### src/rtl/ternary_operand_collector.sv
// Packs a valid/ready word stream into operand triples for a 3-input adder.
// The registered sum is returned on a valid/ready result port with the real operand count.
module ternary_operand_collector #(
  parameter int W = 5
) (
  input  logic         clk,
  input  logic         rst,
  input  logic [W-1:0] in_data,
  input  logic         in_valid,
  output logic         in_ready,
  input  logic         flush,
  output logic [W-1:0] add_a,
  output logic [W-1:0] add_b,
  output logic [W-1:0] add_c,
  input  logic [W-1:0] add_q,
  output logic [W-1:0] res_data,
  output logic [1:0]   res_n,
  output logic         res_valid,
  input  logic         res_ready,
  output logic         busy
);

  // Handshakes: a word moves when in_valid && in_ready at a rising edge; a result
  // moves when res_valid && res_ready. Data is held stable while valid && !ready.

  localparam logic [0:0] COLLECT = 1'b0;
  localparam logic [0:0] EVAL    = 1'b1;

  logic [0:0]          state_q, state_d;
  logic [1:0]          cnt_q, cnt_d;
  logic [2:0][W-1:0]   slot_q, slot_d;
  logic [1:0]          size_q, size_d;
  logic [W-1:0]        res_data_q, res_data_d;
  logic [1:0]          res_n_q, res_n_d;
  logic                res_valid_q, res_valid_d;

  logic collect;
  logic accept;
  logic flush_close;

  always_comb begin
    collect     = (state_q == COLLECT);
    // Any word that would close a group must wait for the result slot to drain.
    in_ready    = collect && !(res_valid_q && ((cnt_q == 2'd2) || flush));
    accept      = in_valid && in_ready;
    flush_close = collect && flush && !accept && (cnt_q != 2'd0) && !res_valid_q;
  end

  always_comb begin
    state_d     = state_q;
    cnt_d       = cnt_q;
    slot_d      = slot_q;
    size_d      = size_q;
    res_data_d  = res_data_q;
    res_n_d     = res_n_q;
    res_valid_d = res_valid_q;

    if (res_valid_q && res_ready) begin
      res_valid_d = 1'b0;
    end

    if (state_q == EVAL) begin
      res_data_d  = add_q;
      res_n_d     = size_q;
      res_valid_d = 1'b1;
      state_d     = COLLECT;
    end else if (accept) begin
      // Starting a group clears every slot, so unwritten slots of a short group read zero.
      if (cnt_q == 2'd0) begin
        slot_d = '0;
      end
      slot_d[cnt_q] = in_data;
      if ((cnt_q == 2'd2) || flush) begin
        size_d  = cnt_q + 2'd1;
        cnt_d   = 2'd0;
        state_d = EVAL;
      end else begin
        cnt_d = cnt_q + 2'd1;
      end
    end else if (flush_close) begin
      size_d  = cnt_q;
      cnt_d   = 2'd0;
      state_d = EVAL;
    end
  end

  always_ff @(posedge clk or posedge rst) begin
    if (rst) begin
      state_q     <= COLLECT;
      cnt_q       <= 2'd0;
      slot_q      <= '0;
      size_q      <= 2'd0;
      res_data_q  <= '0;
      res_n_q     <= 2'd0;
      res_valid_q <= 1'b0;
    end else begin
      state_q     <= state_d;
      cnt_q       <= cnt_d;
      slot_q      <= slot_d;
      size_q      <= size_d;
      res_data_q  <= res_data_d;
      res_n_q     <= res_n_d;
      res_valid_q <= res_valid_d;
    end
  end

  assign add_a     = slot_q[0];
  assign add_b     = slot_q[1];
  assign add_c     = slot_q[2];
  assign res_data  = res_data_q;
  assign res_n     = res_n_q;
  assign res_valid = res_valid_q;
  assign busy      = (cnt_q != 2'd0) || (state_q == EVAL) || res_valid_q;

endmodule

### config.mk
export PLATFORM = ihp-sg13g2
export DESIGN_NAME = ternary_operand_collector
export DESIGN_NICKNAME = d
export VERILOG_FILES = /design/src/rtl/ternary_operand_collector.sv
export SDC_FILE = /design/constraint.sdc
export NUM_CORES = 1
export LEC_CHECK = 0
export ABC_AREA = 1
export BUFFER_PORTS_ARGS = -buffer_cell sg13g2_buf_2
export CAP_MARGIN = 10
export CORE_MARGIN = 35
export CORE_UTILIZATION = 51
export DETAILED_ROUTE_END_ITERATION = 6
export GPL_TIMING_DRIVEN = 0
export PLACE_DENSITY = 0.9
export SYNTH_ARGS = -nofsm -noshare
export SYNTH_HDL_FRONTEND = slang
export SYNTH_SLANG_ARGS = --single-unit
### constraint.sdc
create_clock -name clk -period 1.18 [get_ports clk]
set_input_delay 0.177 -clock clk [delete_from_list [all_inputs] [get_ports clk]]
set_output_delay 0.177 -clock clk [all_outputs]
set_load 0.01 [all_outputs]
* Word level (Yosys, flattened, before mapping) *
Cells that the tools add are included.

storage, ports and cells
  register bits after elaboration = 28
  input port bits = 15
  output and inout bits = 25
  logic and storage cells = 55

operators by class
  $add $sub $neg = 1
  magnitude comparators = 2
  equal/unequal tests = 2
  mux-type cells = 18
  bitwise logic cells = 1
  reduce and logical (&&, ||, !) cells = 22

operators with widths
  kind                   count
  $mux W15               3
  $bwmux W15             1
  $mux W2                6
  $demux W5 S2           1
  $logic_and A1 B1 Y1    9
  $mux W1                6
  $reduce_bool A2 Y1     3
  $mux W5                1
  $reduce_and A2 Y1      2
  $logic_not A1 Y1       3
  $logic_or A1 B1 Y1     3
  $lt A2 B3 Y1 const B   1
  $reduce_and A3 Y1      1
  $add A2 B1 Y2 const B  1
  $eq A2 B2 Y1 const B   1
  $ge A2 B1 Y1 const B   1
  $logic_not A2 Y1       1
  $ne A2 B1 Y1 const B   1
  $not A1 Y1             1

* Logic depth before layout (Yosys ltp) *
Gate-level depths: netlist (run 1).

  word-level depth = 13
  depth in mapped cells = 9

* Worst setup path after synthesis (run 1) *
OpenSTA, ideal clock, no wires.

  path kind = register to register
  start point = register state_q
  end point = register slot_q (netlist bit add_a[0])
  library setup time = 0.118 ns
  arrival time = 0.840 ns
  required time = 1.062 ns
  path slack = 0.223 ns
  cell stages (with the launch flop) = 10
  path buffers = 2
  clock period less this slack = 0.957 ns
  cell sequence = dfrbpq_1 -> buf_16 -> nor2_2 -> inv_2 -> nand2_2 -> nand2_2 -> nor2_2 -> buf_8 -> nand3_1 -> nand2_1

between the ends
  cells in the longest elaborated chain, start to end = 4

RTL lines
  what                                RTL line  RTL
  from (decl)                         29        logic [0:0] state_q, state_d;
  from (signal assigned)              97        state_q <= state_d;
  $not A1 Y1 (no source line)         --
  $logic_and A1 B1 Y1                 44        in_ready = collect && !(res_valid_q && ((cnt_q == 2'd2) || flush));
  net in_ready                        10        output logic in_ready,
  $logic_and A1 B1 Y1                 45        accept = in_valid && in_ready;
  $reduce_and A2 Y1 (no source line)  --
  to (signal assigned)                99        slot_q <= slot_d;
  to (decl)                           31        logic [2:0][W-1:0] slot_q, slot_d;

The timed path passes the listed nets, and every way through them passes these cells.
A chain may end at the register's enable or synchronous reset.

* Final worst setup path (run 1) *
  start point = register state_q
  end point = register size_q[0]

between the ends
  cells in the longest elaborated chain, start to end = 9

RTL lines
  what                                 RTL line  RTL
  $not A1 Y1 (no source line) (*)      --
  $logic_and A1 B1 Y1                  44
  $logic_and A1 B1 Y1                  45
  $logic_not A1 Y1                     46        flush_close = collect && flush && !accept && (cnt_q != 2'd0) && !res_valid_q;
  $logic_and A1 B1 Y1 (3 in series)    46
  $reduce_bool A2 Y1 (no source line)  --
  $reduce_and A3 Y1 (no source line)   --
  to (signal assigned)                 100       size_q <= size_d;
  to (decl)                            32        logic [1:0] size_q, size_d;

Mark *: on every way between the ends. The rest lies on a longest branch, timed or not.

==> impl_metrics.csv, run 1 <==
group,metric,value,unit
sta,drv_slew,0,
hold_path,min_path_type,"in -> reg",
sta,clock.fmax,887,MHz
synth,synth.distinct_cells,15,
pwr,finalPower,3.75,mW
worst_setup_path,path_depth,12,
floorplan,ios,40,
synth,synth_top_area_share,0.600,
synth,postSynthAreaPerCell,18.1,um2
pwr,p_sw,1.03,mW
placed_design,placed_area,2700,um2
pwr,p_seq_frac,0.540,
worst_setup_path,end_kind,"register",
global_routing,grt_overflow_total,0,
global_routing,grt_antenna_before_repair,0,
synth,ys_warn_count,1,
routing,vias,1066,
routing,avgViaCountPerCell,5.79,
clocking,cts_tree,"done",
run,drv_cap,0,
routing,drt-metal2-wl,3.25,mm
layout,drive_gt1_frac,0.408,
floorplan,rows,16,
routing,drc,0,
sta,finalSetupViolCount,0,
routing,wirelength,5.31,mm
sta,fin_skew,0.00532,ns
clocking,cts_inserted_buffers,5,
synth,synthTopCellsByArea,"dfrbpq_1, nand2_1, mux2_2",
synth,yosys.area.top_type,"dfrbpq_1",
run_status,status,"finished, final reports clean",
worst_setup_path,start_kind,"register",
clocking,cts-hold-fix-buffers,0,
layout,fin_nets,201,
placed_design,io_buffers,39,
layout,final_cell_area,2880,um2
pwr,leakage,95.8,nW
floorplan,die_w,137,um
placed_design,dp_hpwl,4.16,mm
routing,ant_nets,0,
worst_setup_path,crit_path_top_delay_cell,"dfrbpq_2",
worst_setup_path,crit_end,"size_q[0]$_DFFE_PP0P_",
global_routing,grt_pass1_wl,7.50,mm
clocking,clk_pin_slew_worst_paths,0.07,ns
clocking,htree_levels,2,
pwr,netSwitchingFraction,0.275,
floorplan,dieHeight,137,um
synth,synth_nets,141,
floorplan,start_util,0.566,
sta,relSlewSlack,0.906,
pwr,power_frac_clock,0.071,
sta,drv_fanout,0,
pwr,combPwrFrac,0.389,
floorplan,tap_cells,0,
synth,synthCells,126,
global_routing,grtUsageTotal,0.0358,
clocking,clk_latency,0.20,ns
worst_setup_path,reg2reg_slack,0.05,ns
worst_setup_path,crit_type,"reg -> reg",
clocking,clock-root-buffer,"buf_2",
placed_design,pre_cts_slack,-0.274,ns
worst_setup_path,worstPathMaxFanout,8,
routing,wl_metal3,1.93,mm
pwr,pwr_density_cell,1300,nW/um2
global_routing,grt_start_max_net_pins,9,
layout,syn_to_final_growth,26.0,%
layout,fillers,175,
synth,ys_seq_area_frac,0.600,
pwr,ir_drop,8.02,mV
worst_setup_path,worstRegToRegCells,12,
synth,ys_seq_elements,28,
worst_setup_path,crit_required,1.28,ns
sta,period_minus_slack,1.13,ns
floorplan,dieArea,18700,um2
layout,fin_cells,184,
sta,holdWs,0.108,ns
placed_design,dp_cells,173,
worst_setup_path,r2r-end,"size_q[0]$_DFFE_PP0P_",
routing,drt_iter0_markers,66,
routing,wire_per_inst,28.9,um
sta,tightest_slew,0.237,ns
clocking,cts.sink_count,28,
global_routing,grt_pass1_vias,1058,
placed_design,gp_congestion,0.494,
floorplan,core,4040,um2
sta,hold_viol_final,0,
sta,setup_ws,0.0521,ns
clocking,clock_path_buffers,2,
worst_setup_path,path_cells,"buf_16 -> buf_8 -> nor2_2 -> nand2_2 -> nand2_2 -> nand2_2 -> buf_8 -> buf_8 -> nand2_1 -> nand2_1 -> nand2_1 -> nand2_1",
worst_setup_path,cp_num_buf_inv,4,
worst_setup_path,crit_start,"state_q$_DFF_PP0_",
worst_setup_path,r2r-start,"state_q$_DFF_PP0_",
worst_setup_path,critPathMostFrequentCell,"nand2_1",
synth,synth_area,2280,um2
pwr,p_int,2.72,mW
worst_setup_path,crit_arrival,1.22,ns
layout,num_antenna_cells,0,
worst_setup_path,path_delay_family,"simple AND/OR/NAND/NOR gates",
worst_setup_path,max_stage_delay,0.22,ns
routing,first_pass_iters,4,
routing,metal4_length,127,um
sta,period_share,0.956,
## layout by cell type (no fill, tap or decap)
cell type,synthesis,routed
nand2_2,4,6
o21ai_1,12,12
a21oi_1,2,1
buf_2,0,47
a21oi_2,0,1
inv_2,1,1
mux2_2,7,7
nand2b_1,1,1
dfrbpq_1,28,27
dfrbpq_2,0,1
nand2_1,37,35
buf_8,2,6
buf_16,1,1
buf_1,0,7
nor2b_1,1,1
nor2_2,3,5
nand3_1,9,9
inv_1,16,16
## power by group through the flow
stage | registers, mW | logic, mW | clock network, mW
floorplan | 2.10 | 0.689 | 0
global placement | 2.03 | 1.22 | 0
detailed placement | 2.05 | 1.28 | 0
CTS | 2.02 | 1.36 | 0.270
global route | 2.05 | 1.59 | 0.298
finish | 2.03 | 1.46 | 0.267
## logic make-up after synthesis
group	count (synthesis)	synth area share
compound gates	14	0.0556
flops	28	0.600
simple gates	57	0.201
buf+inv	20	0.0818
mux	7	0.0612
## synthesized netlist by cell type
| cell type | n |
|---|---|
| inv_2 | 1 |
| nand2_1 | 37 |
| o21ai_1 | 12 |
| buf_16 | 1 |
| dfrbpq_1 | 28 |
| nand2b_1 | 1 |
| nand3_1 | 9 |
| nor2_2 | 3 |
| nor2b_1 | 1 |
| nand2_2 | 4 |
| buf_8 | 2 |
| a21oi_1 | 2 |
| mux2_2 | 7 |
| inv_1 | 16 |
| nor2_1 | 2 |
## area by class of cell
| class | instances | area (um2) | area share |
|---|---|---|---|
| buffer | 3 | 92.5 | 0.0322 |
| clock buffer | 5 | 45.4 | 0.0158 |
| inverter | 17 | 94.3 | 0.0328 |
| multi-input combinational | 78 | 746 | 0.259 |
| sequential | 28 | 1370 | 0.477 |
| timing repair buffer | 53 | 526 | 0.183 |
## stage by stage
| step | TNS [ns] | utilization |
|---|---|---|
| 2_1_floorplan | 0 | - |
| 3_3_place_gp | 0 | 0.654 |
| 3_5_place_dp | -2.49 | 0.668 |
| 4_1_cts | -0.00137 | 0.694 |
| 5_1_grt | -0.0247 | 0.713 |
| 6_report | 0 | 0.713 |
## how the worst min path moves through the flow
stage,to,cells after the start,startpoint
after global routing,res_valid$_DFFE_PP0P_,2,res_ready
after CTS,res_valid$_DFFE_PP0P_,2,res_ready
after detailed placement,add_a[1]$_DFFE_PP0P_,2,add_a[1]$_DFFE_PP0P_
after global placement,add_a[2]$_DFFE_PP0P_,2,add_a[2]$_DFFE_PP0P_
after floorplan,res_valid$_DFFE_PP0P_,1,res_ready
final,res_valid$_DFFE_PP0P_,2,res_ready
## metal layers
layer   vias up  share of wire  track usage
Metal2      498           0.61        0.102
Metal4        0          0.024            0
Metal3       29           0.36       0.0471
Metal5        -              0            0
Metal1      539              -            -
## what timing repair did
item	4_1_cts	5_1_grt
setup buffers	4	2
resized for setup	9	10
endpoints found under the setup margin	20	19
pin swaps	2	7
## worst reg2reg max path, stage delays in order, from the launching register on
cell and delay (ns):
dfrbpq_2 0.22, buf_16 0.08, buf_8 0.08, nor2_2 0.06
nand2_2 0.06, nand2_2 0.05, nand2_2 0.07, buf_8 0.10
buf_8 0.07, nand2_1 0.05, nand2_1 0.08, nand2_1 0.06
nand2_1 0.05
## sequential cells by signal (all words and copies together), names as in the netlist
| signal | cells |
|---|---|
| add_a | 5 |
| add_b | 5 |
| add_c | 5 |
| cnt_q | 2 |
| res_data | 5 |
| res_n | 2 |
| res_valid | 1 |
| size_q | 2 |
| state_q | 1 |
Note: power is estimated with default switching activity, not from simulation.
==> run 2, diff against run 1 <==
GPL_TIMING_DRIVEN = 1   (was 0)
==> run 2 against run 1 <==
Net effect: clock skew grew 0.0031 ns; final cell count shrank 4.9%; die area is the same; setup slack gained 0.019 ns; sequential share of layout area grew 4.0 points; core utilization shrank 5.6 points; global-route usage shrank 0.14 points; final area shrank 7.8%; via count shrank 6.4%; register-to-register slack gained 0.02 ns; maximum frequency grew 1.7%; count of clock-buffer cells in the layout is the same.
==> impl_metrics.csv, run 2 (synthesized netlist as in run 1, its figures left out) <==
group,metric,value,unit
run_status,status,"finished, final reports clean",
sta,relSlewSlack,0.908,
pwr,pwr_density_cell,1290,nW/um2
sta,clock.fmax,902,MHz
floorplan,rows,16,
placed_design,gp_congestion,0.490,
hold_path,min_from,"res_ready",
layout,final_cell_area,2650,um2
worst_setup_path,worstRegToRegCells,8,
worst_setup_path,r2r-end,"add_b[1]$_DFFE_PP0P_",
sta,hold_viol_final,0,
routing,vias,998,
sta,fin_skew,0.00847,ns
worst_setup_path,critPathMostFrequentCell,"nand2_2",
layout,fin_nets,192,
sta,tns,0,ns
worst_setup_path,crit_path_top_delay_cell,"dfrbpq_1",
routing,drt_iter0_markers,55,
floorplan,ios,40,
global_routing,grt_overflow_total,0,
routing,ant_nets,0,
clocking,htree_levels,2,
sta,setup_ws,0.0712,ns
clocking,cts-hold-fix-buffers,0,
floorplan,core,4040,um2
global_routing,grt_pass1_vias,943,
worst_setup_path,start_kind,"register",
placed_design,dp_hpwl,4.14,mm
floorplan,die_w,137,um
worst_setup_path,path_delay_family,"simple AND/OR/NAND/NOR gates",
routing,wirelength,4.94,mm
worst_setup_path,crit_type,"reg -> reg",
worst_setup_path,crit_required,1.27,ns
worst_setup_path,reg2reg_slack,0.07,ns
floorplan,dieArea,18700,um2
sta,drv_slew,0,
pwr,ir_drop,6.86,mV
placed_design,dp_cells,169,
worst_setup_path,max_stage_delay,0.23,ns
global_routing,grt_pass1_wl,7.02,mm
sta,tightest_slew,0.231,ns
sta,period_minus_slack,1.11,ns
pwr,leakage,102,nW
placed_design,pre_cts_slack,0.0652,ns
sta,finalSetupViolCount,0,
routing,drc,0,
routing,wire_per_inst,28.2,um
sta,drv_fanout,0,
hold_path,worstHoldEndpoint,"res_valid$_DFFE_PP0P_",
clocking,cts_inserted_buffers,5,
clocking,clock-root-buffer,"buf_2",
routing,avgViaCountPerCell,5.70,
floorplan,start_util,0.566,
worst_setup_path,worstPathMaxFanout,7,
global_routing,grt_antenna_before_repair,0,
clocking,clock_path_buffers,2,
clocking,clk_latency,0.21,ns
worst_setup_path,cp_num_buf_inv,2,
worst_setup_path,r2r-start,"cnt_q[0]$_DFFE_PP0P_",
routing,drt-metal2-wl,3.05,mm
placed_design,placed_area,2600,um2
worst_setup_path,crit_arrival,1.20,ns
layout,utilization,0.657,
global_routing,grt_start_max_net_pins,9,
floorplan,tap_cells,0,
clocking,cts_tree,"done",
routing,first_pass_iters,4,
hold_path,min_path_cells,2,
sta,holdWs,0.0990,ns
layout,syn_to_final_growth,16.1,%
floorplan,dieHeight,137,um
layout,fin_cells,175,
routing,metal4_length,210,um
layout,num_antenna_cells,0,
routing,top_layer,"Metal4",
layout,fillers,191,
layout,drive_gt1_frac,0.349,
run,drv_cap,0,
worst_setup_path,end_kind,"register",
clocking,cts.sink_count,28,
layout,mostFrequentLayoutCell,"buf_2",
pwr,finalPower,3.42,mW
clocking,clk_pin_slew_worst_paths,0.08,ns
sta,period_share,0.940,
routing,wl_metal3,1.68,mm
layout,most-common-layout-cells,"buf_2, nand2_1, dfrbpq_1, inv_1, o21ai_1",
hold_path,min_path_type,"in -> reg",
global_routing,grtUsageTotal,0.0344,
worst_setup_path,path_cells,"inv_2 -> nand2_1 -> nand2_2 -> nand2_2 -> nand2_2 -> nor2_2 -> buf_2 -> o21ai_1",
placed_design,io_buffers,39,
-- run 2: cell count changes in the layout (fill, tap and decap cells not counted), sizes merged --
cell	before	now
buf	61	52
-- run 2: per-layer routing --
layer   up-vias  track usage
Metal2      425        0.101
Metal4        0            0
Metal5        -            0
Metal1      519            -
Metal3       54       0.0431
-- run 2: timing repair --
item                       CTS  global route
setup buffers                0             1
gates resized for setup      0             2
setup endpoints to repair    0            12
-- run 2: layout make-up --
| class | instances | area (um2) | share of cell area |
|---|---|---|---|
| Sequential cell | 28 | 1370 | 0.517 |
| Clock buffer | 5 | 45.4 | 0.0171 |
| Inverter | 17 | 96.2 | 0.0363 |
| Multi-Input combinational cell | 78 | 726 | 0.274 |
| Timing Repair Buffer | 47 | 414 | 0.156 |
-- run 2: report_power, final --
part           internal [mW]  switching [mW]
sequential              1.88           0.158
combinational          0.518           0.607
clock                 0.0853           0.176
-- run 2: worst max-delay path by stage --
stage	start	to	cells after the start
after floorplan	state_q$_DFF_PP0_	add_a[0]$_DFFE_PP0P_	9
after global placement	cnt_q[0]$_DFFE_PP0P_	add_b[3]$_DFFE_PP0P_	8
after detailed placement	cnt_q[0]$_DFFE_PP0P_	add_b[1]$_DFFE_PP0P_	8
after CTS	cnt_q[0]$_DFFE_PP0P_	add_b[1]$_DFFE_PP0P_	8
after global routing	cnt_q[0]$_DFFE_PP0P_	add_a[2]$_DFFE_PP0P_	9
final	cnt_q[0]$_DFFE_PP0P_	add_b[1]$_DFFE_PP0P_	8
==> run 3, diff against run 2 <==
ABC_CLOCK_PERIOD_IN_PS = 1180   (was unset)
CTS_CLUSTER_DIAMETER = 150   (was unset)
SETUP_SLACK_MARGIN = 0.15   (was unset)
==> run 3 against run 2 <==
Net effect: sequential cell count is the same; count of clock-buffer cells in the layout is the same; critical path type unchanged; highest routed layer unchanged; first-iteration DRC count shrank 5.5%; sequential power is essentially flat; non-clock buffer count grew 13; register-to-register slack is essentially flat; combinational power grew 13%; final cell count grew 7.4%; global-route usage grew 0.10 points.
==> impl_metrics.csv, run 3 (synthesized netlist as in run 1, its figures left out) <==
group,metric,value,unit
run_status,status,"finished, final reports clean",
routing,metal4_length,287,um
worst_setup_path,worstPathMaxFanout,7,
routing,drt-metal2-wl,3.32,mm
clocking,htree_levels,2,
routing,wl_metal3,1.87,mm
hold_path,min_path_type,"in -> reg",
sta,fin_skew,0.00994,ns
clocking,clk_latency,0.21,ns
worst_setup_path,crit_arrival,1.19,ns
floorplan,tap_cells,0,
sta,tightest_slew,0.235,ns
placed_design,gp_congestion,0.490,
worst_setup_path,end_kind,"register",
sta,tns,0,ns
floorplan,dieArea,18700,um2
routing,wire_per_inst,29.1,um
floorplan,die_w,137,um
pwr,p_int,2.56,mW
sta,setup_ws,0.0856,ns
routing,drt_iter0_markers,52,
floorplan,ios,40,
pwr,netSwitchingFraction,0.287,
sta,hold_viol_final,0,
routing,avgViaCountPerCell,5.86,
pwr,p_seq_frac,0.571,
pwr,pwr_density_cell,1290,nW/um2
floorplan,start_util,0.566,
worst_setup_path,crit_type,"reg -> reg",
routing,drc,0,
worst_setup_path,start_kind,"register",
clocking,clock-root-buffer,"buf_2",
clocking,cts_tree,"done",
sta,period_minus_slack,1.09,ns
global_routing,grtUsageTotal,0.0354,
layout,final_cell_area,2790,um2
clocking,cts_inserted_buffers,5,
global_routing,grt_pass1_vias,976,
sta,drv_slew,0,
layout,syn_to_final_growth,21.9,%
placed_design,pre_cts_slack,0.0652,ns
pwr,p_sw,1.03,mW
clocking,clk_pin_slew_worst_paths,0.08,ns
layout,utilization,0.690,
clocking,clock_path_buffers,2,
sta,clock.fmax,914,MHz
floorplan,rows,16,
placed_design,placed_area,2600,um2
sta,period_share,0.927,
sta,finalSetupViolCount,0,
clocking,cts.sink_count,28,
layout,most-common-layout-cells,"buf_2, nand2_1, dfrbpq_1, buf_1, inv_1",
worst_setup_path,crit_required,1.28,ns
placed_design,io_buffers,39,
floorplan,dieHeight,137,um
layout,fillers,180,
run,drv_cap,0,
global_routing,grt_pass1_wl,7.25,mm
pwr,power_frac_clock,0.073,
sta,relSlewSlack,0.906,
global_routing,grt_start_max_net_pins,9,
layout,mostFrequentLayoutCell,"buf_2",
routing,wirelength,5.48,mm
layout,num_antenna_cells,0,
global_routing,grt_antenna_before_repair,0,
placed_design,dp_hpwl,4.14,mm
floorplan,core,4040,um2
routing,vias,1101,
pwr,ir_drop,6.97,mV
pwr,combPwrFrac,0.356,
pwr,leakage,96.6,nW
sta,rsz0062_at_grt,"yes",
routing,ant_nets,0,
routing,first_pass_iters,4,
sta,drv_fanout,0,
layout,fin_nets,205,
global_routing,grt_overflow_total,0,
layout,drive_gt1_frac,0.383,
run 3: cell types whose count changed in the layout (fill, tap and decap cells not counted):
cell	before	now
buf_1	7	20
dfrbpq_1	28	25
dfrbpq_2	0	3
inv_2	2	1
inv_4	0	1
nand2_1	37	29
nand2_2	4	12
run 3: layout make-up:
cell class              count  area (um2)  share of cell area
flip-flops and latches     28        1380               0.494
multi-input cells          78         755               0.271
repair buffers             60         508               0.182
clock buffers               5        45.4              0.0163
inverters                  17        99.8              0.0358
run 3: worst max-delay path, cell delays in order (launching register included):
cell      delay [ns]
dfrbpq_2        0.23
inv_4           0.05
nand2_2         0.05
nand2_2         0.08
nand2_2         0.07
nand2_2         0.09
nor2_2          0.14
nand2_2         0.15
nand2_2         0.07
nand2_2         0.05
run 3: power by group through the flow:
stage | Combinational, mW | Clock, mW | Sequential, mW
2_1_floorplan | 0.689 | 0 | 2.10
3_3_place_gp | 1.11 | 0 | 2.04
3_5_place_dp | 1.14 | 0 | 2.06
4_1_cts | 1.17 | 0.270 | 2.04
5_1_grt | 1.40 | 0.293 | 2.08
6_report | 1.28 | 0.263 | 2.05
run 3: path summary, 6_finish.rpt:
| check | from | end | slack (ns) | cells past startpoint |
|---|---|---|---|---|
| hold / removal | res_ready | res_valid$_DFFE_PP0P_ | 0.1 | 2 |
| setup / recovery | cnt_q[0]$_DFFE_PP0P_ | add_a[3]$_DFFE_PP0P_ | 0.09 | 9 |
| min in group asynchronous | rst | res_valid$_DFFE_PP0P_ | 0.25 | 2 |
| max in group asynchronous | rst | add_a[2]$_DFFE_PP0P_ | 0.62 | 3 |
| setup reg to reg | cnt_q[0]$_DFFE_PP0P_ | add_a[3]$_DFFE_PP0P_ | 0.09 | 9 |
| hold reg to reg | add_a[1]$_DFFE_PP0P_ | add_a[1]$_DFFE_PP0P_ | 0.30 | 2 |
run 3: layer usage:
metal	part of all wire	GRT usage
Metal2	0.61	0.104
Metal3	0.34	0.0443
Metal4	0.052	0
Metal5	0	0
run 3: stage by stage:
step                      hold WS [ns]  cells  power (mW)
after global placement           0.277    169        3.15
after floorplan                  0.256    126        2.79
after CTS                       0.0928    177        3.48
after global routing            0.0816    188        3.77
after detailed placement         0.280    169        3.20
final                           0.0975    188        3.59
run 3: repair_timing:
item | CTS | global route
gates resized for setup | 4 | 10
setup buffers | 3 | 11
cloned | 0 | 0
pin swaps | 1 | 6
setup endpoints to repair | 16 | 21
hold buffers | 0 | 0
